<file path="src/rtl/pe_feeder.sv">
`default_nettype none
// ============================================================================
//  Module   : pe_feeder
//  Purpose  : Operand streamer for a single processing element. The host
//             loads an X vector and a W vector into local buffers, then
//             requests a stream of len (x,w) pairs. Pairs go out back-to-back,
//             one per cycle. Returned PE result beats are counted, and done
//             pulses once every issued operand has come back. err flags a
//             bad length, a stray result beat, or a result timeout.
//  Ports    : iclk, irstn           clock, asynchronous active-low reset
//             ld_en/ld_sel/ld_addr/ld_data  buffer write port (X=0, W=1)
//             start, len            stream request and pair count (0..DEPTH)
//             pe_xdata/pe_wdata/pe_ivalid   registered operand stream to PE
//             pe_ovalid             result beat returned by the PE
//             busy, done, err       registered status outputs
//  Revision : 1.0  initial release
// ============================================================================
module pe_feeder #(
    parameter int WORDSIZE = 16,
    parameter int ADDRW    = 4,
    parameter int TIMEOUT  = 15
) (
    input  logic                iclk,
    input  logic                irstn,
    input  logic                ld_en,
    input  logic                ld_sel,
    input  logic [ADDRW-1:0]    ld_addr,
    input  logic [WORDSIZE-1:0] ld_data,
    input  logic                start,
    input  logic [ADDRW:0]      len,
    output logic [WORDSIZE-1:0] pe_xdata,
    output logic [WORDSIZE-1:0] pe_wdata,
    output logic                pe_ivalid,
    input  logic                pe_ovalid,
    output logic                busy,
    output logic                done,
    output logic                err
);

    localparam int DEPTH = 2 ** ADDRW;
    localparam int CW    = ADDRW + 1;
    localparam int TW    = $clog2(TIMEOUT + 1);

    typedef enum logic [1:0] {
        IDLE   = 2'd0,
        STREAM = 2'd1,
        DRAIN  = 2'd2,
        DONE   = 2'd3
    } state_t;

    state_t              state_q, state_d;
    logic [CW-1:0]       len_q, len_d;
    logic [CW-1:0]       issue_q, issue_d;
    logic [CW-1:0]       ret_q, ret_d;
    logic [TW-1:0]       wait_q, wait_d;
    logic [WORDSIZE-1:0] xdata_q, xdata_d;
    logic [WORDSIZE-1:0] wdata_q, wdata_d;
    logic                ivalid_q, ivalid_d;
    logic                busy_q;
    logic                done_q;
    logic                err_q, err_d;

    // Operand buffers: plain storage, intentionally not reset.
    logic [WORDSIZE-1:0] x_mem_q [DEPTH];
    logic [WORDSIZE-1:0] w_mem_q [DEPTH];

    logic                w_ld_ok;
    logic                w_wr_x;
    logic                w_wr_w;
    logic                w_active;
    logic                w_stray;
    logic [ADDRW-1:0]    w_rd_idx;
    logic [WORDSIZE-1:0] w_x_rd;
    logic [WORDSIZE-1:0] w_w_rd;

    // Loads are accepted whenever the block is not busy (IDLE or DONE).
    assign w_ld_ok  = (state_q == IDLE) || (state_q == DONE);
    assign w_wr_x   = ld_en && w_ld_ok && !ld_sel;
    assign w_wr_w   = ld_en && w_ld_ok &&  ld_sel;
    assign w_active = (state_q == STREAM) || (state_q == DRAIN);

    // A result beat is stray if nothing is outstanding.
    assign w_stray  = pe_ovalid && (!w_active || (ret_q == len_q));

    // The first beat is fetched on the start edge (index 0); later beats use
    // the issue counter.
    assign w_rd_idx = (state_q == IDLE) ? '0 : issue_q[ADDRW-1:0];

    // Write-through bypass so a load on the start edge reaches the stream.
    assign w_x_rd = (w_wr_x && (ld_addr == w_rd_idx)) ? ld_data : x_mem_q[w_rd_idx];
    assign w_w_rd = (w_wr_w && (ld_addr == w_rd_idx)) ? ld_data : w_mem_q[w_rd_idx];

    always_ff @(posedge iclk) begin
        if (w_wr_x) begin
            x_mem_q[ld_addr] <= ld_data;
        end
        if (w_wr_w) begin
            w_mem_q[ld_addr] <= ld_data;
        end
    end

    always_comb begin
        state_d  = state_q;
        len_d    = len_q;
        issue_d  = issue_q;
        ret_d    = ret_q;
        wait_d   = wait_q;
        xdata_d  = xdata_q;
        wdata_d  = wdata_q;
        ivalid_d = 1'b0;
        err_d    = w_stray;

        if (pe_ovalid && !w_stray) begin
            ret_d = ret_q + 1'b1;
        end

        case (state_q)
            IDLE: begin
                if (start) begin
                    if (len == '0) begin
                        state_d = DONE;
                    end else if (len > CW'(DEPTH)) begin
                        err_d = 1'b1;
                    end else begin
                        len_d    = len;
                        ret_d    = '0;
                        issue_d  = CW'(1);
                        xdata_d  = w_x_rd;
                        wdata_d  = w_w_rd;
                        ivalid_d = 1'b1;
                        state_d  = STREAM;
                    end
                end
            end
            STREAM: begin
                if (issue_q < len_q) begin
                    xdata_d  = w_x_rd;
                    wdata_d  = w_w_rd;
                    ivalid_d = 1'b1;
                    issue_d  = issue_q + 1'b1;
                end else begin
                    wait_d  = '0;
                    state_d = DRAIN;
                end
            end
            DRAIN: begin
                // Completion takes priority over a coincident timeout.
                if (ret_d == len_q) begin
                    state_d = DONE;
                end else if (wait_q == TW'(TIMEOUT - 1)) begin
                    err_d   = 1'b1;
                    state_d = IDLE;
                end else begin
                    wait_d = wait_q + 1'b1;
                end
            end
            DONE: begin
                state_d = IDLE;
            end
            default: begin
                state_d = IDLE;
            end
        endcase
    end

    always_ff @(posedge iclk or negedge irstn) begin
        if (!irstn) begin
            state_q  <= IDLE;
            len_q    <= '0;
            issue_q  <= '0;
            ret_q    <= '0;
            wait_q   <= '0;
            xdata_q  <= '0;
            wdata_q  <= '0;
            ivalid_q <= 1'b0;
            busy_q   <= 1'b0;
            done_q   <= 1'b0;
            err_q    <= 1'b0;
        end else begin
            state_q  <= state_d;
            len_q    <= len_d;
            issue_q  <= issue_d;
            ret_q    <= ret_d;
            wait_q   <= wait_d;
            xdata_q  <= xdata_d;
            wdata_q  <= wdata_d;
            ivalid_q <= ivalid_d;
            busy_q   <= (state_d == STREAM) || (state_d == DRAIN);
            done_q   <= (state_d == DONE);
            err_q    <= err_d;
        end
    end

    assign pe_xdata  = xdata_q;
    assign pe_wdata  = wdata_q;
    assign pe_ivalid = ivalid_q;
    assign busy      = busy_q;
    assign done      = done_q;
    assign err       = err_q;

endmodule
`default_nettype wire

</file>
<file path="config.mk">
export PLATFORM = ihp-sg13g2
export DESIGN_NAME = pe_feeder
export DESIGN_NICKNAME = d
export VERILOG_FILES = /design/src/rtl/pe_feeder.sv
export SDC_FILE = /design/constraint.sdc
export NUM_CORES = 1
export LEC_CHECK = 0
export BUFFER_PORTS_ARGS = -buffer_cell sg13g2_buf_4
export CORE_UTILIZATION = 55
export CTS_CLUSTER_DIAMETER = 150
export DETAILED_ROUTE_END_ITERATION = 6
export HOLD_SLACK_MARGIN = 0.08
export PLACE_DENSITY = 0.77
export SLEW_MARGIN = 15
export SYNTH_ARGS = -nofsm -noshare
export SYNTH_HDL_FRONTEND = slang
export SYNTH_SLANG_ARGS = --single-unit
</file>
<file path="constraint.sdc">
create_clock -name iclk -period 1.35 [get_ports iclk]
set_input_delay 0.0675 -clock iclk [delete_from_list [all_inputs] [get_ports iclk]]
set_output_delay 0.0675 -clock iclk [all_outputs]
set_load 0.05 [all_outputs]
</file>
==> impl_results.md, run 1 <==
* Overall Global Routing Usage at about an eighth
* Die area at approximately 120000 um2
* Hold/Removal Path Class: input pin to register
* Post-route antenna net violation count at 0
* Area growth from synthesis to final layout at 35.2%
* Well Taps at 0
* First DRT Iteration DRCs at around 1900
* Proportion of power drawn by combinational gates at around a third
* Synthesized instance count at 2599
* Maximum ir drop on the vdd rail at approximately 34 mV
* Critical Path Start Type: register
* Number of global-route vias before repair at about 24000
* Post-route minimum period at between 1500 and 2000 ps
* Clk pwr share at 21.2%
* Synthesized cell area at between 50000 and 60000 um2
* Crit end category: register
* TritonCTS clock tree: done
* P_sw at slightly below 0.02 W
* Data required time of the worst path at 1560 ps
* Part of the cycle the worst path needs at 133%
* Number of library cell types mapped by synthesis at 31
* Share of total power in sequential cells at 46.0%
* Yosys top cell area share at approximately 54%
* Metal2 wire length at roughly 62000 um
* Initial core utilization at 55.7%
* Transition time of the tightest slew-check pin at approximately 310 ps
* Count of standard-cell rows at 80
* Failing checks: fanout limit, setup timing
* CTS clock-pin slew for the worst setup and hold paths at ~30 ps
* Cts bufs inserted at 89
* Final clock skew at around 19 ps
* Internal Dissipation at 0.0553 W
* Detailed-route via count at approximately 24000
* Net count reported at finish at between 3000 and 4000
* Reg2Reg Launch Point: state_q[0]
* Remaining routing DRC violations at 0
* Final number of setup-violating endpoints at around 570
* Seq cells post-synth at roughly 570
* Buffer depth of the longest clock path at 3
* WL final at between 100000 and 150000 um
* Gp weighted congestion at a little under 0.5
* Amount of wire on Metal4 after detailed routing at 12200 um
* # clock sinks at about 570
* Endpoint of the lowest-slack register-to-register path: w_mem_q[8][6]
* Final antenna diode count at 0
* Top cells by area, synth: sg13g2_dfrbpq_1 54%, sg13g2_mux2_1 18%, sg13g2_nand3_1 5.0%, sg13g2_buf_1 2.7%, sg13g2_o21ai_1 2.6%
* Share of layout cells above drive strength 1 at approximately 18%
* Ports at 67
* Topmost layer with routed signal wires: Metal5
* Routed length on Metal3 at 53100 um
* Arrival time at the worst endpoint at around 2000 ps
* Maximum fanout count along the critical path at 4
* Number of warnings issued by yosys at 1
* Wirelength per Cell at between 30 and 40 um
* Height of the die at around 340 um
* Register-to-register setup slack at -450 ps
* PnR worst setup slack at -449 ps
* Insertion delay of the later-clocked pin in the worst-skew pair at around 350 ps
* Static Leakage at between 2000 and 2500 nW
* Result of the run: finished, violations left
* Cell type with the highest aggregate area in the netlist: sg13g2_dfrbpq_1
* Top-count cell post-synth: sg13g2_dfrbpq_1
* Post-synth top flop: sg13g2_dfrbpq_1
* Core area at 92200 um2
* Quantity of I/O buffers inserted on ports at 66
* Max-slew headroom at roughly 87%
* Syn Area/Cell at just under 20 um2
* Final Hold Viols at 0
* Unrepaired setup endpoints after global routing: yes
* Number of maximum-capacitance violations at 0
* Total negative slack at -130780 ps
* Switching part of the total at about 26%
* Number of inserted filler cells in the final layout at approximately 3200
* Die W at approximately 340 um
* Routed via count divided by cell count at about 6.7
* Worst-case reg-to-reg path depth at 12
* Post-route total power at between 0.07 and 0.08 W
* Top achievable clock speed at roughly 560 MHz
* Residual overflow from global routing at 0
* Router iterations before antenna repair at 5
* First element of the critical path: state_q[0]
* Power per cell area at about 1100 nW/um2
* Clk Tree Root Cell: sg13g2_buf_16
* Wire length of the first global-routing pass at 181000 um
* Kind of critical path: register to register
* Max-fanout violation count at 1
* Fin. max-slew vios at 0
* Last element of the critical path: w_mem_q[8][6]
* Commonest cells in the netlist: 569 x sg13g2_dfrbpq_1, 515 x sg13g2_mux2_1, 280 x sg13g2_nand3_1
* Largest net degree at the start of global routing at 17
* Antenna violations before repair at 0
* CTS HTree Levels at 4
* Sum of net half-perimeters after detailed placement at approximately 83000 um
* Sequential element share of the synthesized area at 54.3%
==> repair_timing <==
action,4_1_cts,5_1_grt
setup buffers,67,63
hold buffers,25,0
resized for setup,249,100
endpoints found under the hold margin,141,0
endpoints found under the setup margin,564,569
pin swaps,127,66
==> cells in the final DEF (no fill, tap or decap), types with 70 or more instances in the layout <==
cell	count
sg13g2_buf_1	239
sg13g2_nand2b_1	144
sg13g2_buf_8	187
sg13g2_a22oi_1	70
sg13g2_buf_4	93
sg13g2_dfrbpq_1	565
sg13g2_buf_2	121
sg13g2_nand2_1	140
sg13g2_o21ai_1	147
sg13g2_buf_16	176
sg13g2_a21oi_1	125
sg13g2_tiehi	512
sg13g2_mux2_1	515
sg13g2_nand3_1	280
==> critical path: stages, from the launching register on <==
cell             delay, ps
sg13g2_dfrbpq_2        210
sg13g2_xnor2_1         180
sg13g2_buf_1           130
sg13g2_nand3_1         130
sg13g2_buf_4           120
sg13g2_inv_4            40
sg13g2_nand3_1         130
sg13g2_buf_1           120
sg13g2_nor3_2          120
sg13g2_buf_2           120
sg13g2_buf_2            90
sg13g2_buf_8            80
sg13g2_mux2_1          200
==> power by group through the flow <==
stage	logic (W)	clock network, W	registers [W]
CTS	0.0228	0.0158	0.0342
global route	0.0259	0.0165	0.0347
finish	0.0244	0.0159	0.0344
floorplan	0.0112	0	0.0341
detailed placement	0.0196	0	0.0343
global placement	0.0190	0	0.0340
==> per-layer routing <==
layer | vias up | global-route usage, %
Metal1 | 11200 | -
Metal2 | 11500 | 33.0
Metal3 | 1549 | 20.5
Metal4 | 20 | 1.33
Metal5 | - | 0
==> registers in the layout (all words and copies together) (netlist names), 2 cells and up <==
register  cells
w_mem_q     256
x_mem_q     256
pe_wdata     16
pe_xdata     16
issue_q       5
len_q         5
ret_q         5
wait_q        4
state_q       2
==> cells by family after synthesis <==
kind of cell / synth area share, %
mux: 18.2
xor+xnor: 0.424
other cells: 0.0141
compound gates: 8.51
buf+inv: 6.09
simple gates: 12.4
flops: 54.3
==> area by class of cell <==
cell class                      count  area [um2]  share of cell area [%]
Clock buffer                       98        4450                    6.41
Clock inverter                      1        5.44                 0.00785
Inverter                           46         270                   0.390
Multi-Input combinational cell   1668       20500                    29.6
Sequential cell                   569       27900                    40.2
Tie cell                          512        3720                    5.36
Timing Repair Buffer              743       12500                    18.1
==> through the flow <==
step                      instances  hold slack [ps]  utilization [%]  instance area, um2  worst slack [ps]
final                          3637              159             75.3               69400              -449
after global routing           3637              143             75.3               69400              -567
after CTS                      3582              101             73.7               68000              -203
after detailed placement       3398              245             65.4               60300              -293
after global placement         3397              242             65.4               60300              -237
after floorplan                3110              162                -               55100             -26.9
==> worst min-delay path by stage <==
stage	from	slack [ps]	end	depth (start not counted)
5_1_grt	ld_addr[1]	140	w_mem_q[4][14]	4
3_5_place_dp	len[2]	240	len_q[2]	3
4_1_cts	ld_addr[1]	100	w_mem_q[8][2]	4
6_report	ld_addr[1]	160	w_mem_q[4][14]	4
3_3_place_gp	len[1]	240	len_q[1]	3
2_1_floorplan	irstn	160	busy	0
(Power assumes the default switching activity.)
==> run 2, diff against run 1 <==
ABC_AREA = 1   (was unset)
PLACE_DENSITY = 0.78   (was 0.77)
==> run 2 against run 1 <==
Against the previous run: the flow still finishes with violations (fanout limit, setup timing); first-iteration DRC count up 23%; die area down 1.7%; sequential share of layout area up 0.35 points; via count rose by 11%; cell count grew 19%; count of clock-buffer cells in the layout unchanged; non-clock buffer count up 8; combinational power fell by 16%; global-route usage up 0.74 points.
==> impl_results.md, run 2 <==
* Top cells by area, synth: sg13g2_dfrbpq_1 55%, sg13g2_o21ai_1 13%, sg13g2_nand2_1 8.9%, sg13g2_nand3_1 5.6%, sg13g2_nand2b_1 4.2% (was sg13g2_dfrbpq_1 54%, sg13g2_mux2_1 18%, sg13g2_nand3_1 5.0%, sg13g2_buf_1 2.7%, sg13g2_o21ai_1 2.6%)
* Number of library cell types mapped by synthesis at 30 (was 31)
* Maximum ir drop on the vdd rail at 42.7 mV (was 34.2 mV)
* Failing checks: fanout limit, setup timing (unchanged)
* Router iterations before antenna repair at 5 (unchanged)
* Part of the cycle the worst path needs at 126% (was 133%)
* Area growth from synthesis to final layout at 36.6% (was 35.2%)
* Worst hold path depth at 5 (was 4)
* Post-route antenna net violation count at 0 (unchanged)
* Endpoint of the lowest-slack register-to-register path: pe_xdata[10] (was w_mem_q[8][6])
* Die area at 114000 um2 (was 116000 um2)
* Fin. max-slew vios at 0 (unchanged)
* Arrival time at the worst endpoint at 1880 ps (was 2010 ps)
* Ports at 67 (unchanged)
* Static Leakage at 2000 nW (was 2170 nW)
* Detailed-route via count at 27000 (was 24300)
* Hold/Removal Path Class: input pin to register (unchanged)
* Maximum fanout count along the critical path at 7 (was 4)
* Synthesized instance count at 3261 (was 2599)
* Wire length of the first global-routing pass at 185000 um (was 181000 um)
* Post-route minimum period at 1700 ps (was 1800 ps)
* Transition time of the tightest slew-check pin at 382 ps (was 315 ps)
* Clk Tree Root Cell: sg13g2_buf_16 (unchanged)
* Final number of setup-violating endpoints at 559 (was 568)
* TritonCTS clock tree: done (unchanged)
* PnR worst setup slack at -348 ps (was -449 ps)
* Fraction of the core area covered by cells at the end of the flow at 76.3% (was 75.3%)
* Syn Area/Cell at 15.4 um2 (was 19.7 um2)
* P_sw at 0.0184 W (was 0.0194 W)
* Share of layout cells above drive strength 1 at 17.7% (about the same)
* Synthesized cell area at 50300 um2 (was 51300 um2)
* Count of standard-cell rows at 79 (was 80)
* Max-slew headroom at 84.8% (was 87.4%)
* Crit path buf inv count at 6 (was 7)
* # clock sinks at 569 (unchanged)
* CP max-delay cell: sg13g2_dfrbpq_2 (unchanged)
* Cell type with the highest occurrence count on the critical path: sg13g2_buf_16
* Power per cell area at 999 nW/um2 (was 1080 nW/um2)
* Remaining routing DRC violations at 0 (unchanged)
* Reg2Reg Launch Point: state_q[0] (unchanged)
* Post-synth top flop: sg13g2_dfrbpq_1 (unchanged)
* Crit end category: register (unchanged)
* Cts bufs inserted at 89 (unchanged)
* Amount of wire on Metal4 after detailed routing at 13700 um (was 12200 um)
* First element of the critical path: state_q[0] (unchanged)
* Overall Global Routing Usage at 14.1% (was 13.4%)
* Last element of the critical path: pe_xdata[10] (was w_mem_q[8][6])
* Buffer depth of the longest clock path at 3 (unchanged)
* Proportion of power drawn by combinational gates at 29.9% (was 32.7%)
* Top library cells by usage in the layout, fill and taps aside: 696 x sg13g2_o21ai_1, 574 x sg13g2_nand2_1, 566 x sg13g2_dfrbpq_1, 512 x sg13g2_tiehi, 312 x sg13g2_nand3_1 (was 565 x sg13g2_dfrbpq_1, 515 x sg13g2_mux2_1, 512 x sg13g2_tiehi, 280 x sg13g2_nand3_1, 239 x sg13g2_buf_1)
* Share of total power in sequential cells at 47.1% (was 46.0%)
* Height of the die at 338 um (was 340 um)
* Sum of net half-perimeters after detailed placement at 89900 um (was 82700 um)
* Seq cells post-synth at 569 (unchanged)
* Max stage delay on crit path at 190 ps (was 210 ps)
* Top achievable clock speed at 589 MHz (was 556 MHz)
* Gp weighted congestion at 0.515 (was 0.489)
* Switching part of the total at 26.7% (was 26.0%)
* Largest net degree at the start of global routing at 17 (unchanged)
* Most frequent standard cell in the layout excluding fill and tap cells: sg13g2_o21ai_1 (was sg13g2_dfrbpq_1)
* Yosys top cell area share at 55.4% (was 54.3%)
* Net count reported at finish at 4333 (was 3660)
* Total number of cells along the worst setup path at 15 (was 12)
* Max-fanout violation count at 1 (unchanged)
* CTS clock-pin slew for the worst setup and hold paths at 30 ps (about the same)
* Commonest cells in the netlist: 696 x sg13g2_o21ai_1, 616 x sg13g2_nand2_1, 569 x sg13g2_dfrbpq_1 (was 569 x sg13g2_dfrbpq_1, 515 x sg13g2_mux2_1, 280 x sg13g2_nand3_1)
* Antenna violations before repair at 0 (unchanged)
* Final Hold Viols at 0 (unchanged)
* Kind of critical path: register to register (unchanged)
* Die W at 338 um (was 340 um)
* Routed via count divided by cell count at 6.26 (was 6.68)
* Clk pwr share at 23.0% (was 21.2%)
* Setup WS pre-CTS at -605 ps (was -293 ps)
* Internal Dissipation at 0.0503 W (was 0.0553 W)
* Residual overflow from global routing at 0 (unchanged)
* Insertion delay of the later-clocked pin in the worst-skew pair at 340 ps (was 350 ps)
* Result of the run: finished, violations left (unchanged)
* Worst-case reg-to-reg path depth at 15 (was 12)
* Final clock skew at 7.07 ps (was 19.1 ps)
* Cell type with the highest aggregate area in the netlist: sg13g2_dfrbpq_1 (unchanged)
* Cell area after layout at 68800 um2 (was 69400 um2)
* Number of maximum-capacitance violations at 0 (unchanged)
* Top-count cell post-synth: sg13g2_o21ai_1 (was sg13g2_dfrbpq_1)
* Critical Path Start Type: register (unchanged)
* Delay-heaviest family, CP: buffers and inverters (unchanged)
* Unrepaired setup endpoints after global routing: yes (unchanged)
* Wirelength per Cell at 30.3 um (was 35.1 um)
* WL final at 131000 um (was 128000 um)
* Core area at 90200 um2 (was 92200 um2)
* Number of global-route vias before repair at 25000 (was 23800)
* Number of warnings issued by yosys at 1 (unchanged)
* Register-to-register setup slack at -350 ps (was -450 ps)
* Total negative slack at -79160 ps (was -130780 ps)
* Quantity of I/O buffers inserted on ports at 66 (unchanged)
* Largest regs: w_mem_q (256), x_mem_q (256) (unchanged)
* Metal2 wire length at 64100 um (was 62300 um)
* Placed instance area at 60300 um2 (about the same)
* CTS HTree Levels at 4 (unchanged)
* Routed length on Metal3 at 52600 um (was 53100 um)
* Sequential element share of the synthesized area at 55.4% (was 54.3%)
* First DRT Iteration DRCs at 2328 (was 1889)
* Final antenna diode count at 0 (unchanged)
* Well Taps at 0 (unchanged)
* Data required time of the worst path at 1530 ps (was 1560 ps)
* Initial core utilization at 55.8% (was 55.7%)
* Cells along the critical path: nor2_2, buf_2, nor2_2, inv_4, buf_16, buf_16, buf_16, buf_16, a21oi_2, o21ai_1, nand3_1, nand3_1, a21oi_2, a21oi_2, o21ai_1 (was xnor2_1, buf_1, nand3_1, buf_4, inv_4, nand3_1, buf_1, nor3_2, buf_2, buf_2, buf_8, mux2_1)
-- run 2: cell count changes in the layout (fill, tap and decap cells not counted), moves of 68 or more --
cell             before  now
sg13g2_a221oi_1      68    0
sg13g2_nand2_1      140  574
sg13g2_inv_1         44  184
sg13g2_nand2b_1     144  232
sg13g2_o21ai_1      147  696
sg13g2_mux2_1       515    1
-- run 2: tightest hold or removal path, cell delays in order --
cell            delay [ps]
sg13g2_buf_4            90
sg13g2_nor3_1           80
sg13g2_nand2_2          60
sg13g2_buf_8            90
sg13g2_o21ai_1          50
-- run 2: kinds of logic (layout without fill, tap and decap cells) --
logic type,Yosys count,count (layout),share of synthesized area (%)
AO/OA/AOI/OAI,888,888,16.0
XOR/XNOR,9,9,0.259
buffers and inverters,507,1045,7.29
flip-flops,569,569,55.4
multiplexers,1,1,0.0360
other,1,512,0.0144
AND/OR/NAND/NOR,1286,1286,21.0
-- run 2: cell type report --
type / instances / area, um2
clock inverter: 1 / 5.44
inverter: 195 / 1110
tie: 512 / 3720
multi-input combinational: 2184 / 19400
sequential: 569 / 27900
timing repair buffer: 751 / 12200
fill: 3344 / 21400
clock buffer: 98 / 4450
-- run 2: metal layers --
layer,vias up,GRT usage [%],share of wire (%)
Metal1,12800,-,-
Metal2,12500,34.7,49
Metal3,1603,21.0,40
Metal4,38,2.09,10
Metal5,-,0.0575,0.11
-- run 2: metrics by stage --
| step | total power, W | hold WS [ps] | cells |
|---|---|---|---|
| after CTS | 0.0666 | 88.7 | 4276 |
| final | 0.0687 | 146 | 4310 |
| after global placement | 0.0484 | 238 | 4151 |
| after floorplan | 0.0414 | 165 | 3772 |
| after global routing | 0.0709 | 115 | 4310 |
| after detailed placement | 0.0489 | 241 | 4152 |
-- run 2: power by group through the flow --
stage          sequential, W  combinational [W]  clock [W]
3_3_place_gp          0.0322             0.0162          0
2_1_floorplan         0.0321            0.00925          0
6_report              0.0323             0.0205     0.0158
3_5_place_dp          0.0323             0.0166          0
4_1_cts               0.0322             0.0186     0.0157
5_1_grt               0.0327             0.0219     0.0164
-- run 2: worst min-delay path by stage --
stage                          start             end  slack, ps
final                     ld_addr[2]  x_mem_q[3][11]        150
after floorplan                irstn            busy        160
after CTS                 ld_addr[2]  x_mem_q[3][11]         90
after detailed placement      len[2]        len_q[2]        240
after global routing      ld_addr[3]  w_mem_q[1][15]        120
after global placement        len[2]        len_q[2]        240
-- run 2: what timing repair did --
item                                    CTS  global route
hold buffers                             22             0
gates cloned                              0             0
resized for setup                       214           231
endpoints found under the setup margin  560           567
hold endpoints to repair                 46             0
setup buffers                            21            36
pin swaps                               103           120
==> run 3, diff against run 2 <==
BUFFER_PORTS_ARGS = -buffer_cell sg13g2_buf_2   (was -buffer_cell sg13g2_buf_4)
SKIP_LAST_GASP = 1   (was unset)
==> run 3 against run 2 <==
Against the previous run: the flow still finishes with violations (fanout limit, setup timing); utilization rose by 0.55 points; wire length rose by 7.9%; cell area is 0.72% higher; clock skew grew 12 ps; critical path depth is 2 lower; sequential share of layout area down 0.28 points; total power about the same; sequential power hardly changed; hold slack better by 57 ps; largest power group unchanged; highest routed layer unchanged.
==> impl_results.md, run 3 (synthesized netlist as in run 2, its figures left out) <==
* Cell area after layout at 69300 um2 (was 68800 um2)
* CTS HTree Levels at 4 (unchanged)
* Reg2Reg Launch Point: state_q[1] (was state_q[0])
* Static Leakage at 2020 nW (was 2000 nW)
* Transition time of the tightest slew-check pin at 475 ps (was 382 ps)
* First element of the critical path: state_q[1] (was state_q[0])
* Kind of critical path: register to register (unchanged)
* Top achievable clock speed at 553 MHz (was 589 MHz)
* Overall Global Routing Usage at 14.7% (was 14.1%)
* Count of standard-cell rows at 79 (unchanged)
* Die W at 338 um (unchanged)
* Wire length of the first global-routing pass at 194000 um (was 185000 um)
* Post-route minimum period at 1810 ps (was 1700 ps)
* Area growth from synthesis to final layout at 37.6% (was 36.6%)
* First DRT Iteration DRCs at 2892 (was 2328)
* Crit end category: register (unchanged)
* Worst-case reg-to-reg path depth at 13 (was 15)
* Arrival time at the worst endpoint at 2010 ps (was 1880 ps)
* Height of the die at 338 um (unchanged)
* Data required time of the worst path at 1550 ps (was 1530 ps)
* Part of the cycle the worst path needs at 134% (was 126%)
* Sum of net half-perimeters after detailed placement at 87700 um (was 89900 um)
* Die area at 114000 um2 (unchanged)
* Unrepaired setup endpoints after global routing: yes (unchanged)
* Largest net degree at the start of global routing at 17 (unchanged)
* Gp weighted congestion at 0.506 (was 0.515)
* WL final at 141000 um (was 131000 um)
* Startpoint of the worst hold path: ld_addr[2] (unchanged)
* Most frequent standard cell in the layout excluding fill and tap cells: sg13g2_o21ai_1 (unchanged)
* Power per cell area at 991 nW/um2 (was 999 nW/um2)
* Fin. max-slew vios at 0 (unchanged)
* Cts bufs inserted at 89 (unchanged)
* Number of global-route vias before repair at 25800 (was 25000)
* Buffer depth of the longest clock path at 3 (unchanged)
* Placed instance area at 59900 um2 (was 60300 um2)
* CTS clock-pin slew for the worst setup and hold paths at 30 ps (about the same)
* Net count reported at finish at 4380 (was 4333)
* Wirelength per Cell at 32.3 um (was 30.3 um)
* Clk Tree Root Cell: sg13g2_buf_16 (unchanged)
* Final Hold Viols at 0 (unchanged)
* Antenna violations before repair at 0 (unchanged)
* Final antenna diode count at 0 (unchanged)
* Ports at 67 (unchanged)
* Final clock skew at 18.8 ps (was 7.07 ps)
* Routed via count divided by cell count at 6.57 (was 6.26)
* Share of layout cells above drive strength 1 at 18.0% (was 17.7%)
* Insertion delay of the later-clocked pin in the worst-skew pair at 340 ps (about the same)
* Result of the run: finished, violations left (unchanged)
* Detailed-route via count at 28600 (was 27000)
* PnR worst setup slack at -459 ps (was -348 ps)
* Top library cells by usage in the layout, fill and taps aside: 696 x sg13g2_o21ai_1, 563 x sg13g2_dfrbpq_1, 545 x sg13g2_nand2_1, 512 x sg13g2_tiehi, 312 x sg13g2_nand3_1 (was 696 x sg13g2_o21ai_1, 574 x sg13g2_nand2_1, 566 x sg13g2_dfrbpq_1, 512 x sg13g2_tiehi, 312 x sg13g2_nand3_1)
* Final number of setup-violating endpoints at 567 (was 559)
* Post-route antenna net violation count at 0 (unchanged)
* Hold/Removal Path Class: input pin to register (unchanged)
* Maximum ir drop on the vdd rail at 34.7 mV (was 42.7 mV)
* Worst hold path depth at 5 (unchanged)
* Max-fanout violation count at 1 (unchanged)
* # clock sinks at 569 (unchanged)
* TritonCTS clock tree: done (unchanged)
* Failing checks: fanout limit, setup timing (unchanged)
* Number of maximum-capacitance violations at 0 (unchanged)
* Residual overflow from global routing at 0 (unchanged)
* Largest regs: w_mem_q (256), x_mem_q (256) (unchanged)
* Remaining routing DRC violations at 0 (unchanged)
* Critical Path Start Type: register (unchanged)
* Well Taps at 0 (unchanged)
* Router iterations before antenna repair at 5 (unchanged)
* Maximum fanout count along the critical path at 5 (was 7)
* Fraction of the core area covered by cells at the end of the flow at 76.8% (was 76.3%)
* Initial core utilization at 55.8% (unchanged)
* Quantity of I/O buffers inserted on ports at 66 (unchanged)
* Core area at 90200 um2 (unchanged)
* Number of inserted filler cells in the final layout at 3167 (was 3344)
* Max-slew headroom at 81.0% (was 84.8%)
run 3: final timing paths:
check / to / slack [ps]
worst max register to register: pe_wdata[0] / -460
worst max-delay path: pe_wdata[0] / -460
max in group asynchronous: err / 480
worst min register to register: x_mem_q[12][9] / 280
min in group asynchronous: pe_xdata[8] / 350
worst min-delay path: w_mem_q[3][7] / 200
run 3: area by class of cell:
type | count | area [um2] | area share, %
Clock buffer | 98 | 4450 | 6.42
Timing Repair Buffer | 798 | 12700 | 18.3
Sequential cell | 569 | 27900 | 40.3
Clock inverter | 1 | 5.44 | 0.00786
Inverter | 195 | 1170 | 1.69
Tie cell | 512 | 3720 | 5.36
Multi-Input combinational cell | 2184 | 19400 | 28.0
run 3: metal layers:
layer	track usage (%)	wire (um)
Metal5	0	447
Metal4	3.07	19700
Metal3	20.4	52700
Metal2	37.3	68100
run 3: power by group:
group          switching (W)  internal, W
logic                 0.0114      0.00889
registers            0.00216       0.0302
clock network        0.00540       0.0105
run 3: through the flow:
step	setup WS, ps	TNS, ps	hold slack (ps)	power, W	cells
after CTS	-220	-36470	122	0.0658	4319
after floorplan	-42.6	-170	165	0.0414	3772
final	-459	-111550	203	0.0686	4357
after global routing	-506	-151700	138	0.0708	4357
after detailed placement	-358	-105010	247	0.0485	4170
after global placement	-350	-86320	248	0.0479	4168
run 3: repair_timing:
| item | 4_1_cts | 5_1_grt |
|---|---|---|
| pin swaps | 102 | 84 |
| endpoints found under the hold margin | 49 | 0 |
| hold buffers | 23 | 0 |
| endpoints found under the setup margin | 563 | 569 |
| resized for setup | 341 | 167 |
| setup buffers | 37 | 43 |
run 3: critical path, stage by stage (launching register included):
cell,delay [ps]
sg13g2_dfrbpq_2,200
sg13g2_nor2_2,160
sg13g2_buf_1,120
sg13g2_nor2_2,80
sg13g2_xnor2_1,130
sg13g2_nor2_1,80
sg13g2_nand4_1,170
sg13g2_buf_2,130
sg13g2_nor2_2,110
sg13g2_inv_4,70
sg13g2_buf_8,80
sg13g2_nand3_1,100
sg13g2_nand3_1,140
sg13g2_o21ai_1,80
